[src/rtl/lmul_pkg.sv]
// Shared types and constants for the L-Mul score accumulator.
// BF16 field layout, fixed-point score format, FSM states.
package lmul_pkg;

  localparam int BF16_WIDTH    = 16;
  localparam int BF16_SIGN_POS = 15;
  localparam int BF16_EXP_LSB  = 7;
  localparam int BF16_EXP_W    = 8;
  localparam int BF16_MAN_W    = 7;
  localparam int BF16_EXP_BIAS = 127;

  localparam int ACC_W = 32;
  localparam int FRAC  = 16;

  typedef logic signed [ACC_W-1:0] score_t;

  typedef enum logic [1:0] {
    ACCUM,
    ARGMAX,
    DONE
  } state_e;

  localparam score_t ACC_MAX = {1'b0, {(ACC_W-1){1'b1}}};
  localparam score_t ACC_MIN = {1'b1, {(ACC_W-1){1'b0}}};

endpackage

[src/rtl/bf16_to_fixed.sv]
// Combinational bf16 -> signed Q(ACC_W-FRAC).FRAC converter.
// Zero/denormal -> 0, inf/NaN and overflow saturate, right shifts truncate.
module bf16_to_fixed
  import lmul_pkg::*;
(
  input  logic [BF16_WIDTH-1:0] bf_i,
  output score_t                fx_o
);

  localparam int LSH_W = $clog2(ACC_W);
  localparam logic signed [9:0] SH_OFF =
    10'(BF16_EXP_BIAS - FRAC + BF16_MAN_W);
  localparam logic signed [9:0] SH_SAT =
    10'(ACC_W - BF16_MAN_W - 1);
  localparam logic signed [9:0] SH_RMIN =
    -10'sd8;

  logic                  sgn;
  logic [BF16_EXP_W-1:0] ex;
  logic [BF16_MAN_W:0]   man;
  logic signed [9:0]     sh;
  logic [9:0]            nsh;
  score_t                mag;

  // Decode fields, align mantissa to the score's binary point, apply sign.
  always_comb begin
    sgn = bf_i[BF16_SIGN_POS];
    ex  = bf_i[BF16_EXP_LSB +: BF16_EXP_W];
    man = {1'b1, bf_i[BF16_MAN_W-1:0]};
    sh  = $signed({2'b00, ex}) - SH_OFF;
    nsh = 10'(-sh);
    mag = '0;
    if (ex == '0) begin
      mag = '0;
    end else if (ex == '1) begin
      mag = ACC_MAX;
    end else if (sh >= SH_SAT) begin
      mag = ACC_MAX;
    end else if (sh >= 10'sd0) begin
      mag = $signed({{(ACC_W-BF16_MAN_W-1){1'b0}}, man}
                    << sh[LSH_W-1:0]);
    end else if (sh > SH_RMIN) begin
      mag = $signed({{(ACC_W-BF16_MAN_W-1){1'b0}},
                     man >> nsh[2:0]});
    end
    fx_o = sgn ? -mag : mag;
  end

endmodule

[src/rtl/lmul_score_accum.sv]
// Sums bf16 products into per-class scores, then argmax -> valid/ready.
// Define LMUL_ACC_SAT_EN for saturating score adds (default: wrap).
module lmul_score_accum
  import lmul_pkg::*;
#(
  parameter  int N     = 28,
  parameter  int M     = 10,
  localparam int CLS_W = (M > 1) ? $clog2(M) : 1,
  localparam int ELM_W = (N*N > 1) ? $clog2(N*N) : 1
) (
  input  logic                  clk,
  input  logic                  rst,
  input  logic                  i_valid,
  output logic                  i_ready,
  input  logic [BF16_WIDTH-1:0] i_p,
  output logic                  o_valid,
  input  logic                  o_ready,
  output logic [CLS_W-1:0]      o_class,
  output logic [ACC_W-1:0]      o_score,
  output logic                  o_busy
);

  localparam logic [CLS_W-1:0] CLS_LAST = CLS_W'(M-1);
  localparam logic [ELM_W-1:0] ELM_LAST = ELM_W'(N*N-1);

  state_e           state_q, state_d;
  logic [ELM_W-1:0] elem_q;
  logic [CLS_W-1:0] cls_q;
  logic             last_q;
  logic             busy_q;
  score_t           conv_d, conv_q;
  logic             add_v_q;
  logic [CLS_W-1:0] add_cls_q;
  score_t           score_q [M];
  logic [CLS_W-1:0] scan_q;
  score_t           best_q;
  logic [CLS_W-1:0] best_idx_q;

  logic accept, hs, last_acc, start_scan;

  function automatic score_t acc_add(score_t a, score_t b);
`ifdef LMUL_ACC_SAT_EN
    logic signed [ACC_W:0] s;
    s = {a[ACC_W-1], a} + {b[ACC_W-1], b};
    if (s[ACC_W] != s[ACC_W-1])
      return s[ACC_W] ? ACC_MIN : ACC_MAX;
    return s[ACC_W-1:0];
`else
    return a + b;
`endif
  endfunction

  assign accept     = i_valid & i_ready;
  assign hs         = o_valid & o_ready;
  assign last_acc   = accept & (cls_q == CLS_LAST)
                    & (elem_q == ELM_LAST);
  assign start_scan = (state_q == ACCUM) & (state_d == ARGMAX);

  bf16_to_fixed u_cvt (
    .bf_i (i_p),
    .fx_o (conv_d)
  );

  // FSM state register.
  always_ff @(posedge clk) begin
    if (rst) state_q <= ACCUM;
    else     state_q <= state_d;
  end

  // FSM next state: leave ACCUM only after the final add has landed.
  always_comb begin
    state_d = state_q;
    unique case (state_q)
      ACCUM:   if (last_q && !add_v_q) state_d = ARGMAX;
      ARGMAX:  if (scan_q == CLS_LAST) state_d = DONE;
      DONE:    if (o_ready)            state_d = ACCUM;
      default: state_d = ACCUM;
    endcase
  end

  // FSM outputs.
  always_comb begin
    i_ready = (state_q == ACCUM) && !last_q;
    o_valid = (state_q == DONE);
    o_busy  = busy_q;
  end

  assign o_class = best_idx_q;
  assign o_score = best_q;

  // Product position counters and frame-complete / busy flags.
  always_ff @(posedge clk) begin
    if (rst || hs) begin
      elem_q <= '0;
      cls_q  <= '0;
      last_q <= 1'b0;
      busy_q <= 1'b0;
    end else if (accept) begin
      busy_q <= 1'b1;
      if (last_acc) begin
        elem_q <= '0;
        cls_q  <= '0;
        last_q <= 1'b1;
      end else if (elem_q == ELM_LAST) begin
        elem_q <= '0;
        cls_q  <= cls_q + 1'b1;
      end else begin
        elem_q <= elem_q + 1'b1;
      end
    end
  end

  // Register the converted product together with its class tag.
  always_ff @(posedge clk) begin
    if (rst) begin
      add_v_q   <= 1'b0;
      conv_q    <= '0;
      add_cls_q <= '0;
    end else begin
      add_v_q <= accept;
      if (accept) begin
        conv_q    <= conv_d;
        add_cls_q <= cls_q;
      end
    end
  end

  // Per-class score accumulation.
  always_ff @(posedge clk) begin
    if (rst || hs) begin
      for (int i = 0; i < M; i++) score_q[i] <= '0;
    end else if (add_v_q) begin
      score_q[add_cls_q] <= acc_add(score_q[add_cls_q], conv_q);
    end
  end

  // Sequential argmax; strict compare keeps the lowest index on ties.
  always_ff @(posedge clk) begin
    if (rst || hs) begin
      scan_q     <= '0;
      best_q     <= '0;
      best_idx_q <= '0;
    end else if (start_scan) begin
      scan_q     <= '0;
      best_q     <= ACC_MIN;
      best_idx_q <= '0;
    end else if (state_q == ARGMAX) begin
      if (score_q[scan_q] > best_q) begin
        best_q     <= score_q[scan_q];
        best_idx_q <= scan_q;
      end
      if (scan_q != CLS_LAST) scan_q <= scan_q + 1'b1;
    end
  end

endmodule

[config.mk]
export PLATFORM = asap7
export DESIGN_NAME = lmul_score_accum
export DESIGN_NICKNAME = d
export VERILOG_FILES = /design/src/rtl/lmul_pkg.sv /design/src/rtl/bf16_to_fixed.sv /design/src/rtl/lmul_score_accum.sv
export SDC_FILE = /design/constraint.sdc
export NUM_CORES = 1
export LEC_CHECK = 0
export ABC_CLOCK_PERIOD_IN_PS = 910
export BUFFER_PORTS_ARGS = -buffer_cell BUFx4_ASAP7_75t_R
export CAP_MARGIN = 20
export CORE_MARGIN = 1.5
export CORE_UTILIZATION = 40
export CORNER = BC
export CTS_BUF_LIST = BUFx4_ASAP7_75t_R BUFx8_ASAP7_75t_R BUFx16f_ASAP7_75t_R
export DETAILED_ROUTE_END_ITERATION = 16
export GPL_TIMING_DRIVEN = 0
export PLACE_DENSITY = 0.53
export SLEW_MARGIN = 20
export SYNTH_ARGS = -nofsm -noshare
export SYNTH_HDL_FRONTEND = slang
export SYNTH_SLANG_ARGS = --single-unit
export TNS_END_PERCENT = 5
[constraint.sdc]
# times in ps, capacitances in fF
create_clock -name clk -period 910 [get_ports clk]
set_clock_uncertainty 20 [all_clocks]
set_input_delay 182 -clock clk [delete_from_list [all_inputs] [get_ports clk]]
set_output_delay 182 -clock clk [all_outputs]
set_load 10 [all_outputs]
Yosys cells after proc, flatten, opt, wreduce, memory -nomap -nowiden
Memories as Yosys holds them, arrays and structs flattened. A register that Yosys moved wholly into a read port is not among the register bits.
Index checks and enable logic that the tools add are counted.
{ "op_classes": {"addsub": 7, "order_cmp": 4, "eq_ne": 8, "n_shift": 2, "n_mux": 29, "bitwise_logic": 5, "reduce_logical": 17} }
{ "op_table": {"columns": ["op", "count"], "rows": [
  ["two-way mux 32 bit", 9],
  ["adder 32 bit", 1],
  ["> comparator 32 bit", 1],
  ["negation 32 bit", 1],
  ["OR reduction 32 bit", 1],
  ["<< shifter 8 x 5 -> 32 bit", 1],
  ["two-way mux 4 bit", 7],
  ["two-way mux 10 bit", 2],
  ["adder 10 x 1 -> 10 bit (second input constant)", 1],
  ["equality test 10 bit (second input constant)", 1],
  ["AND reduction 2 bit", 5],
  ["greater-or-equal comparator 9 x 1 -> 1 bit (second input constant)", 1],
  ["greater-or-equal comparator 9 x 6 -> 1 bit (second input constant)", 1],
  ["> comparator 9 x 4 -> 1 bit (second input constant)", 1],
  ["subtractor 8 x 7 -> 9 bit (second input constant)", 1],
  ["adder 4 x 1 -> 4 bit (second input constant)", 2],
  ["equality test 4 bit (second input constant)", 2],
  ["equality test 8 bit (second input constant)", 1],
  ["zero test 8 bit", 1],
  ["two-way mux 8 bit", 1],
  [">> shifter 8 x 3 -> 8 bit", 1],
  ["two-way mux 1 bit", 6],
  ["two-way mux 2 bit", 3],
  ["case mux 2 bit (3 select lines)", 1],
  ["11 further kinds", 20]
]} }
{ "word_totals": {"regBits": 95, "mem_bits_rw": 320, "inputBits": 20, "out_inout_bits": 39, "word_cells": 85, "memories": 1} }
{ "memory_table": {"columns": ["memory", "words", "width", "rd", "rd_ports_with_merged_regs", "wr", "line", "text"], "rows": [
  ["score_q", 10, 32, 2, 2, 10, "lmul_score_accum.sv:34", "score_t score_q [M];"]
]} }

Depth between registers and ports, before layout
Gate-level depths: netlist of the first run.
{ "logic_depth": {"depth_word": 10, "depth_mapped": 26} }

Modules after synthesis
From an unflattened synthesis of the first run, not the netlist that was laid out.
{ "hier_totals": {"hier_cells": 4970, "hier_area_um2": 581.567} }
{ "by_module_without_submodules": {"columns": ["mod", "instances", "cells_each", "area_each_um2", "seq_area_each_um2"], "rows": [
  ["lmul_score_accum", 1, 4622, 544.111, 179.334],
  ["bf16_to_fixed", 1, 348, 37.456, 0.000]
]} }

Least setup slack after synthesis of the first run
No wires, ideal clock.
{ "synth_timing": {"path_kind": "reg2reg", "start": "register with a tool-made name", "end": "memory score_q[0][19] (netlist bit)", "arrival_time_ps": 571.4, "slack_ps": 304.2, "stages_incl_launch_ff": 26, "path_buffers": 7, "synth_period_minus_slack_ps": 605.8, "path_cell_list": "DFFHQNx1 -> BUFx2 -> BUFx2 -> BUFx2 -> BUFx2 -> BUFx2 -> BUFx2 -> NAND2x1 -> OA211x2 -> AO21x1 -> OA211x2 -> INVx1 -> OA21x2 -> FAx1 -> FAx1 -> INVx1 -> OA221x2 -> OA33x2 -> AO211x2 -> AO31x2 -> AO21x1 -> AO21x1 -> AOI21x1 -> XNOR2x2 -> BUFx3 -> OAI21x1"} }
{ "synth_lines": {"columns": ["item", "line"], "rows": [
  ["to (decl)", "lmul_score_accum.sv:34"]
]} }

==> flow_summary_export.csv, run 1 <==
group,metric,value,unit
layout,layout.cells.non_filler,5388,
global_routing,grt_start_max_net_pins,23,
logic_synthesis,synth_nets,4939,
power_and_ir_drop,total_power,2.44,mW
logic_synthesis,syn_area,582,sq um
layout,diodes,0,
die,die_h,41.1,microns
route,via_count,52600,
sta,slew_headroom,0.658,
logic_synthesis,synth_cells,4917,
clock_network,cts_made_buffers,38,
sta,fin_setup_tns,0,ps
layout,finalInstanceArea,612,sq um
clock_network,cts.hold.buffers_added,0,
hold_path,min_to,"score_q[9][23]",
sta,report.final.slew_viol_count,0,
critical_path,critical_path_class,"flop to flop",
power_and_ir_drop,ir_worst_vdd,2.88,mV
placement,gp_congestion,0.705,
die,initial_core_util,0.404,
logic_synthesis,avgSynthCellArea,0.118,sq um
clock_network,cts.path.max_buffers,3,
sta,hold_viol_final,0,
critical_path,worstSetupEndpointType,"flop",
clock_network,postCtsSetupBuffers,0,
route,ant_nets,0,
logic_synthesis,synth_largest_area_cell,"DFFHQNx1",
placement,portBuffers,53,
die,die_w,41.1,microns
route,drt-initial-drc-count,1357,
clock_network,cts.repair.resized,0,
logic_synthesis,yosys_warnings,1,
route,wl_m3,12300,microns
critical_path,cp.required,955,ps
global_routing,grt_pass1_wl,34200,microns
critical_path,r2r_cells,25,
global_routing,grt-ovfl-total,0,
logic_synthesis,ys_async_sr_fraction,0,
outcome,status,"complete, no violations",
route,wl_m4,4710,microns
die,coreArea,0.00144,sq mm
logic_synthesis,synth_ff_type,"DFFHQNx1",
critical_path,cp.arrival,812,ps
die,boundaryPins,59,
critical_path,path_max_fanout,10,
global_routing,grtUsageTotal,0.180,
sta,grt_setup_unrepaired,"no",
sta,holdWs,15.7,ps
sta,fin_crit,767,ps
layout,final_net_count,5032,
clock_network,clock_sinks,615,
sta,fmax,1300,MHz
route,wl_m2,8760,microns
logic_synthesis,synth-seq-area-share,0.308,
critical_path,worstReg2RegEnd,"score_q[15][19]",
placement,hpwl,19800,microns
logic_synthesis,synthTopCellsByArea,"DFFHQNx1, AO21x1, OA211x2, NAND2x1, AND2x2",
route,dr.pass1.iters,4,
logic_synthesis,synth_top_cell_area_share,0.308,
hold_path,hold_path_depth,1,
route,via_per_inst,9.77,
route,drc,0,
global_routing,grt_pass1_vias,41300,
layout,layout_commonest_cell,"AO21x1",
placement,dp.cells,5321,
sta,worst_pin_slew,109,ps
power_and_ir_drop,p_leak,444,nW
run,maxCapViolCount,0,
clock_network,cts_root_buf,"BUFx8",
placement,postPlaceCellArea,597,sq um
die,dieArea,0.00169,sq mm
die,rows,140,
layout,drive_gt1_frac,0.324,
clock_network,h-tree-depth,2,
sta,setup_viol,0,
hold_path,hold_start,"score_q[9][23]",
layout,syn_to_final_growth,5.23,%
critical_path,crit_path_start_kind,"flop",
clock_network,cts_tree,"built",
logic_synthesis,synth_seq_cells,615,
route,post_drt_wl_per_cell,4.98,microns
clock_network,clk_pin_slew_worst_paths,15,ps
layout,layout.cells.most_common_list,"AO21x1, DFFHQNx1, INVx1, NAND2x1, OA211x2",
critical_path,rrSetupSlack,143,ps
hold_path,hp-class,"flop to flop",
clock_network,clock_latency,84,ps
sta,fin_crit_sh,0.843,
logic_synthesis,synth_cell_types,49,
power_and_ir_drop,powerDensity,3990,mW/mm^2
route,routed_wl,26800,microns
per-layer routing:
metal	vias up	global-route usage	part of all wire
M1	17300	-	-
M2	29600	0.369	0.33
M3	5100	0.352	0.46
M4	593	0.119	0.18
M5	81	0.0328	0.029
M6	0	0.0154	0.010
M7	-	0	0
worst max-delay path by stage:
stage,endpoint,from,slack [ps]
2_1_floorplan,score_q[0][19],flop,304
3_3_place_gp,score_q[14][19],flop,167
3_5_place_dp,score_q[13][19],flop,166
4_1_cts,score_q[15][19],flop,157
5_1_grt,score_q[13][19],flop,139
6_report,score_q[15][19],flop,143
power breakdown:
group	leakage, nW	switching, mW	internal [mW]
clock	14.0	0.417	0.413
combinational	334	0.314	0.218
sequential	96.3	0.0272	1.05
sequential cells by signal, summed over array words and instances (netlist names), named ones only:
signal,cells
score_q,512
conv_q,32
o_score,32
elem_q,10
add_cls_q,4
cls_q,4
o_class,4
scan_q,4
state_q,2
add_v_q,1
last_q,1
o_busy,1
logic make-up (layout without fill, tap and decap cells):
kind of cell,after synthesis,after routing,share of synthesized area
xor+xnor,99,99,0.0273
simple gates,1707,1707,0.262
flops,615,615,0.308
compound gates,1643,1643,0.311
fa+ha+maj,26,26,0.00612
buf+inv,827,947,0.0853
layout make-up:
type	instances	area [sq um]
clock inverter	18	1.75
tap	351	10.2
buffer	409	31.3
timing repair buffer	53	5.41
sequential	615	179
inverter	418	18.3
multi-input combinational	3475	353
fill	7606	827
clock buffer	49	13.0
worst max-delay path, cell delays in order (launching register included):
cell      delay [ps]
DFFHQNx1          44
BUFx2             32
BUFx2             38
BUFx2             39
BUFx2             33
BUFx2             31
BUFx2             31
NAND2x1            8
OA211x2           26
AO21x1            18
OA211x2           23
INVx1              7
OA21x2            23
FAx1              28
FAx1              44
INVx1             13
OA221x2           29
OA33x2            31
AO211x2           19
AO31x2            20
AO21x1            28
AO21x1            24
AOI21x1           11
XNOR2x2           38
BUFx3             35
OAI21x1           14
metrics by stage:
step,util,worst slack (ps)
floorplan,-,304
global placement,0.415,167
detailed placement,0.415,166
CTS,0.425,157
global route,0.425,139
finish,0.425,143
cell usage after synthesis, types with 5 or more instances:
master,instances
BUFx6f,7
AO21x1,707
NAND3x1,6
OR4x1,49
NOR2x1,219
OR3x1,235
AOI221x1,7
OA211x2,373
INVx1,416
OAI22x1,90
AOI21x1,37
MAJx2,24
NAND2x1,407
XOR2x2,20
AO211x2,8
AOI211x1,21
AO33x2,8
DFFHQNx1,615
AND4x1,38
BUFx2,351
AO31x2,22
AO22x1,72
AO221x1,24
OA33x2,7
AND2x2,352
AO32x1,18
OAI21x1,124
AND5x1,6
XNOR2x2,78
BUFx3,44
BUFx4f,7
NOR3x1,11
AND3x1,281
AO21x2,12
OA21x2,90
OR2x2,94
OR5x1,5
AOI22x1,14
(Power assumes the default switching activity.)
==> run 2: changes to the inputs <==
--- a/config.mk
+++ b/config.mk
@@ -5,7 +5,7 @@
 export SDC_FILE = /design/constraint.sdc
 export NUM_CORES = 1
 export LEC_CHECK = 0
-export ABC_CLOCK_PERIOD_IN_PS = 910
+export ABC_CLOCK_PERIOD_IN_PS = 745
 export BUFFER_PORTS_ARGS = -buffer_cell BUFx4_ASAP7_75t_R
 export CAP_MARGIN = 20
 export CORE_MARGIN = 1.5
==> constraint.sdc (replaced) <==
# times in ps, capacitances in fF
create_clock -name clk -period 745 [get_ports clk]
set_clock_uncertainty 20 [all_clocks]
set_input_delay 149 -clock clk [delete_from_list [all_inputs] [get_ports clk]]
set_output_delay 149 -clock clk [all_outputs]
set_load 10 [all_outputs]
==> flow_summary_export.csv, run 2 (synthesis gave the netlist of run 1 again) <==
group,metric,value,unit
outcome,status,"complete, no violations",
power_and_ir_drop,cellInternalPower,2.06,mW
layout,multi_input_area,353,sq um
route,wl_m3,12300,microns
critical_path,crit_path_start_kind,"flop",
die,coreArea,0.00144,sq mm
layout,final-seq-area,179,sq um
layout,syn_to_final_growth,5.25,%
layout,largest_register,"score_q",
critical_path,rrSetupSlack,10,ps
global_routing,grt_pass1_vias,41300,
sta,fmax,1360,MHz
clock_network,clock_latency,83,ps
sta,worst_pin_slew,110,ps
power_and_ir_drop,switching_share,0.311,
route,drc,0,
run,maxCapViolCount,0,
hold_path,hold_path_depth,1,
power_and_ir_drop,ir_worst_vdd,3.53,mV
sta,hold_viol_final,0,
power_and_ir_drop,p_clk_frac,0.340,
clock_network,clk_pin_slew_worst_paths,14,ps
power_and_ir_drop,p_switching,928,uW
sta,report.final.slew_viol_count,0,
route,ant_nets,0,
placement,portBuffers,53,
route,routed_wl,26900,microns
die,dieArea,0.00169,sq mm
power_and_ir_drop,p_leak,444,nW
die,initial_core_util,0.404,
sta,fin_crit,735,ps
power_and_ir_drop,pwr-share-seq,0.442,
power_and_ir_drop,powerDensity,4880,mW/mm^2
route,wl_m4,4760,microns
critical_path,r2r_cells,25,
clock_network,cts_root_buf,"BUFx8",
clock_network,cts.hold.buffers_added,0,
clock_network,cts.path.max_buffers,3,
sta,fin_setup_tns,0,ps
critical_path,path_max_fanout,10,
critical_path,cp.required,790,ps
route,post_drt_wl_per_cell,4.98,microns
placement,gp_congestion,0.705,
clock_network,cts_tree,"built",
sta,fin_crit_sh,0.986,
route,via_per_inst,9.78,
sta,slew_headroom,0.657,
placement,dp.cells,5321,
global_routing,grtUsageTotal,0.180,
route,wl_m2,8730,microns
global_routing,grt_start_max_net_pins,23,
die,die_h,41.1,microns
layout,largest_register_ff_count,512,
global_routing,grt_pass1_wl,34200,microns
global_routing,grt-ovfl-total,0,
critical_path,critical_path_class,"flop to flop",
route,dr.pass1.iters,4,
clock_network,clock_sinks,615,
layout,nFillCells,7608,
layout,layout_commonest_cell,"AO21x1",
power_and_ir_drop,combPwrFrac,0.218,
critical_path,worstSetupEndpointType,"flop",
critical_path,cp.arrival,779,ps
die,boundaryPins,59,
clock_network,cts_made_buffers,38,
layout,final_net_count,5033,
route,via_count,52700,
placement,hpwl,19800,microns
hold_path,hold_start,"score_q[9][23]",
sta,setup_viol,0,
layout,drive_gt1_frac,0.324,
route,drt-initial-drc-count,1413,
clock_network,h-tree-depth,2,
sta,grt_setup_unrepaired,"no",
hold_path,hp-class,"flop to flop",
die,die_w,41.1,microns
hold_path,min_to,"score_q[9][23]",
critical_path,worstReg2RegEnd,"score_q[15][19]",
die,rows,140,
layout,layout.cells.non_filler,5389,
layout,diodes,0,
layout,layout.cells.most_common_list,"AO21x1, DFFHQNx1, INVx1, NAND2x1, OA211x2",
-- run 2: changes by cell type in the layout (fill, tap and decap cells not counted), sizes merged --
cell | previous run | this run
BUF | 511 | 512
-- run 2: routing by layer --
| metal | up-vias | track usage |
|---|---|---|
| M2 | 29600 | 0.369 |
| M3 | 5163 | 0.352 |
| M1 | 17300 | - |
| M7 | - | 0 |
| M4 | 590 | 0.119 |
| M6 | 2 | 0.0154 |
| M5 | 84 | 0.0328 |
-- run 2: worst max path at each step --
stage                     from              end
after floorplan           flop   score_q[0][19]
after global placement    flop  score_q[14][19]
after detailed placement  flop  score_q[13][19]
after CTS                 flop  score_q[15][19]
after global routing      flop  score_q[13][19]
final                     flop  score_q[15][19]
-- run 2: critical path: stages, from the launching register on --
cell and delay [ps]:
DFFHQNx1 44, BUFx2 33, BUFx3 31, BUFx3 31, BUFx2 31, BUFx2 31, BUFx2 31, NAND2x1 8
OA211x2 26, AO21x1 18, OA211x2 23, INVx1 7, OA21x2 23, FAx1 28, FAx1 33, INVx1 12
OA221x2 28, OA33x2 31, AO211x2 19, AO31x2 19, AO21x1 29, AO21x1 24, AOI21x1 11, XNOR2x2 37
BUFx3 35, OAI21x1 14
-- run 2: power by group through the flow --
stage / registers (mW) / logic (mW) / clock network [mW]
floorplan: 1.36 / 0.513 / 0
global placement: 1.36 / 0.633 / 0
detailed placement: 1.36 / 0.633 / 0
CTS: 1.32 / 0.635 / 1.00
global route: 1.32 / 0.659 / 1.04
finish: 1.32 / 0.650 / 1.02
-- run 2: final cells by class --
cell class,count,area share
inverter,418,0.0299
sequential,615,0.293
multi-input combinational,3475,0.576
buffer,409,0.0511
tap,351,0.0167
timing repair buffer,54,0.00898
clock inverter,18,0.00286
clock buffer,49,0.0213
-- run 2: metrics by stage --
stage / instance area, sq um / util / setup WS (ps) / power (mW) / hold slack [ps]
after floorplan: 582 / - / 139 / 1.87 / 14.5
after global placement: 597 / 0.415 / 1.54 / 1.99 / 15.3
after detailed placement: 597 / 0.415 / 1.39 / 1.99 / 15.3
after CTS: 612 / 0.425 / 7.17 / 2.96 / 15.7
after global routing: 612 / 0.425 / 8.36 / 3.02 / 16.6
final: 612 / 0.425 / 10.5 / 2.98 / 15.7
-- run 2: timing repair --
item / 4_1_cts / 5_1_grt
setup endpoints to repair: 10 / 10
setup buffers: 1 / 0
resized for setup: 0 / 2
pin swaps: 1 / 0
==> run 3: changes to the inputs <==
--- a/config.mk
+++ b/config.mk
@@ -8,6 +8,7 @@
 export ABC_CLOCK_PERIOD_IN_PS = 745
 export BUFFER_PORTS_ARGS = -buffer_cell BUFx4_ASAP7_75t_R
 export CAP_MARGIN = 20
+export CORE_ASPECT_RATIO = 0.75
 export CORE_MARGIN = 1.5
 export CORE_UTILIZATION = 40
 export CORNER = BC
@@ -15,6 +16,7 @@
 export DETAILED_ROUTE_END_ITERATION = 16
 export GPL_TIMING_DRIVEN = 0
 export PLACE_DENSITY = 0.53
+export REMOVE_ABC_BUFFERS = 1
 export SLEW_MARGIN = 20
 export SYNTH_ARGS = -nofsm -noshare
 export SYNTH_HDL_FRONTEND = slang
==> flow_summary_export.csv, run 3 (synthesis gave the netlist of run 1 again) <==
group,metric,value,unit
route,wl_m3,8560,microns
layout,final_net_count,4704,
route,wl_m4,2650,microns
route,via_count,47400,
sta,fin_setup_tns,-3.63,ps
global_routing,grt_pass1_vias,37600,
critical_path,crit_top_cell,"BUFx16f",
sta,fin_crit_sh,1.00,
clock_network,h-tree-depth,2,
layout,largest_register_ff_count,512,
power_and_ir_drop,powerDensity,4860,mW/mm^2
clock_network,cts_made_buffers,35,
sta,slew_headroom,0.274,
critical_path,path_buf_inv,8,
sta,fmax,1340,MHz
die,dieArea,0.00169,sq mm
die,die_w,47.0,microns
clock_network,cts.path.max_buffers,3,
sta,hold_viol_final,0,
clock_network,clk_pin_slew_worst_paths,15,ps
die,die_h,36.0,microns
layout,syn_to_final_growth,3.61,%
critical_path,worstSetupEndpointType,"flop",
hold_path,hp-class,"flop to flop",
global_routing,grt_pass1_wl,26700,microns
layout,drive_gt1_frac,0.281,
layout,layout.cells.non_filler,5008,
die,boundaryPins,59,
route,post_drt_wl_per_cell,3.93,microns
layout,finalInstanceArea,603,sq um
critical_path,cp_top_family,"simple AND/OR/NAND/NOR gates",
route,drc,0,
route,ant_nets,0,
layout,nFillCells,7220,
sta,worst_pin_slew,232,ps
global_routing,grtUsageTotal,0.132,
sta,setup_slack,-3.63,ps
outcome,violations,"setup timing",
die,rows,121,
placement,hpwl,12300,microns
critical_path,cp.arrival,790,ps
sta,setup_viol,1,
clock_network,clock_latency,71,ps
power_and_ir_drop,ir_worst_vdd,2.04,mV
global_routing,grt_start_max_net_pins,63,
placement,gp_congestion,0.592,
power_and_ir_drop,p_leak,450,nW
layout,largest_register,"score_q",
placement,portBuffers,58,
layout,layout.cells.most_common_list,"AO21x1, DFFHQNx1, INVx1, NAND2x1, OA211x2",
critical_path,cp.required,787,ps
route,via_per_inst,9.47,
die,coreArea,0.00144,sq mm
sta,report.final.slew_viol_count,0,
layout,layout_commonest_cell,"AO21x1",
clock_network,cts_tree,"built",
critical_path,rrSetupSlack,-4,ps
clock_network,clock_sinks,615,
critical_path,crit_chain,"BUFx16f > BUFx16f > INVx3 > BUFx16f > BUFx16f > AND2x2 > AO22x1 > OR4x1 > AND4x1 > AND5x1 > AND5x1 > AND5x1 > AOI221x1 > BUFx6f > BUFx6f > BUFx6f > AND2x4 > OA211x2 > OR2x2",
global_routing,grt-ovfl-total,0,
route,routed_wl,19700,microns
layout,diodes,0,
route,wl_m2,8060,microns
critical_path,slowest_delay,72,ps
route,dr.pass1.iters,4,
critical_path,crit_path_start_kind,"flop",
critical_path,slowest_stage,"DFFHQNx3",
outcome,status,"finished, violations left",
placement,dp.cells,4943,
route,drt-initial-drc-count,1273,
placement,dp_slack,14.4,ps
critical_path,critical_path_class,"flop to flop",
critical_path,path_max_fanout,41,
die,initial_core_util,0.404,
sta,fin_crit,749,ps
sta,grt_setup_unrepaired,"yes",
run,maxCapViolCount,0,
placement,postPlaceCellArea,587,sq um
clock_network,cts_root_buf,"BUFx16f",
## run 3: path summary, 6_finish.rpt
path,start,to,depth (start not counted)
setup / recovery,flop,o_score[19],19
hold / removal,score_q[3][28],score_q[3][28],1
setup reg to reg,flop,o_score[19],19
hold reg to reg,score_q[3][28],score_q[3][28],1
## run 3: routing by layer
layer,part of all wire,GRT usage
M2,0.41,0.340
M3,0.43,0.242
M4,0.13,0.0476
M5,0.021,0.0185
M6,0.00071,0
M7,0,0
## run 3: power breakdown
group          switching (mW)  leakage [nW]  internal, mW  total (mW)
clock network           0.488          14.2         0.516        1.00
registers              0.0371          96.8          1.29        1.32
logic                   0.340           339         0.262       0.602
## run 3: what timing repair did
| action | CTS | global route |
|---|---|---|
| setup endpoints to repair | 0 | 25 |
| setup buffers | 0 | 0 |
| gates resized for setup | 0 | 0 |
| endpoints found under the hold margin | 0 | 0 |
| hold buffers | 0 | 0 |
## run 3: layout make-up
class | instances | area [sq um] | share of cell area
Clock inverter | 12 | 0.977 | 0.00162
Clock buffer | 48 | 13.5 | 0.0224
Timing Repair Buffer | 136 | 27.9 | 0.0464
Multi-Input combinational cell | 3476 | 353 | 0.586
Tap cell | 303 | 8.84 | 0.0147
Sequential cell | 615 | 180 | 0.298
Inverter | 418 | 18.5 | 0.0307
## run 3: metrics by stage
step | hold WS (ps) | util | total power [mW]
2_1_floorplan | 14.6 | - | 1.88
3_3_place_gp | 15.3 | 0.393 | 2.02
3_5_place_dp | 15.4 | 0.408 | 1.96
4_1_cts | 15.8 | 0.418 | 2.93
5_1_grt | 16.4 | 0.419 | 2.99
6_report | 15.6 | 0.419 | 2.93
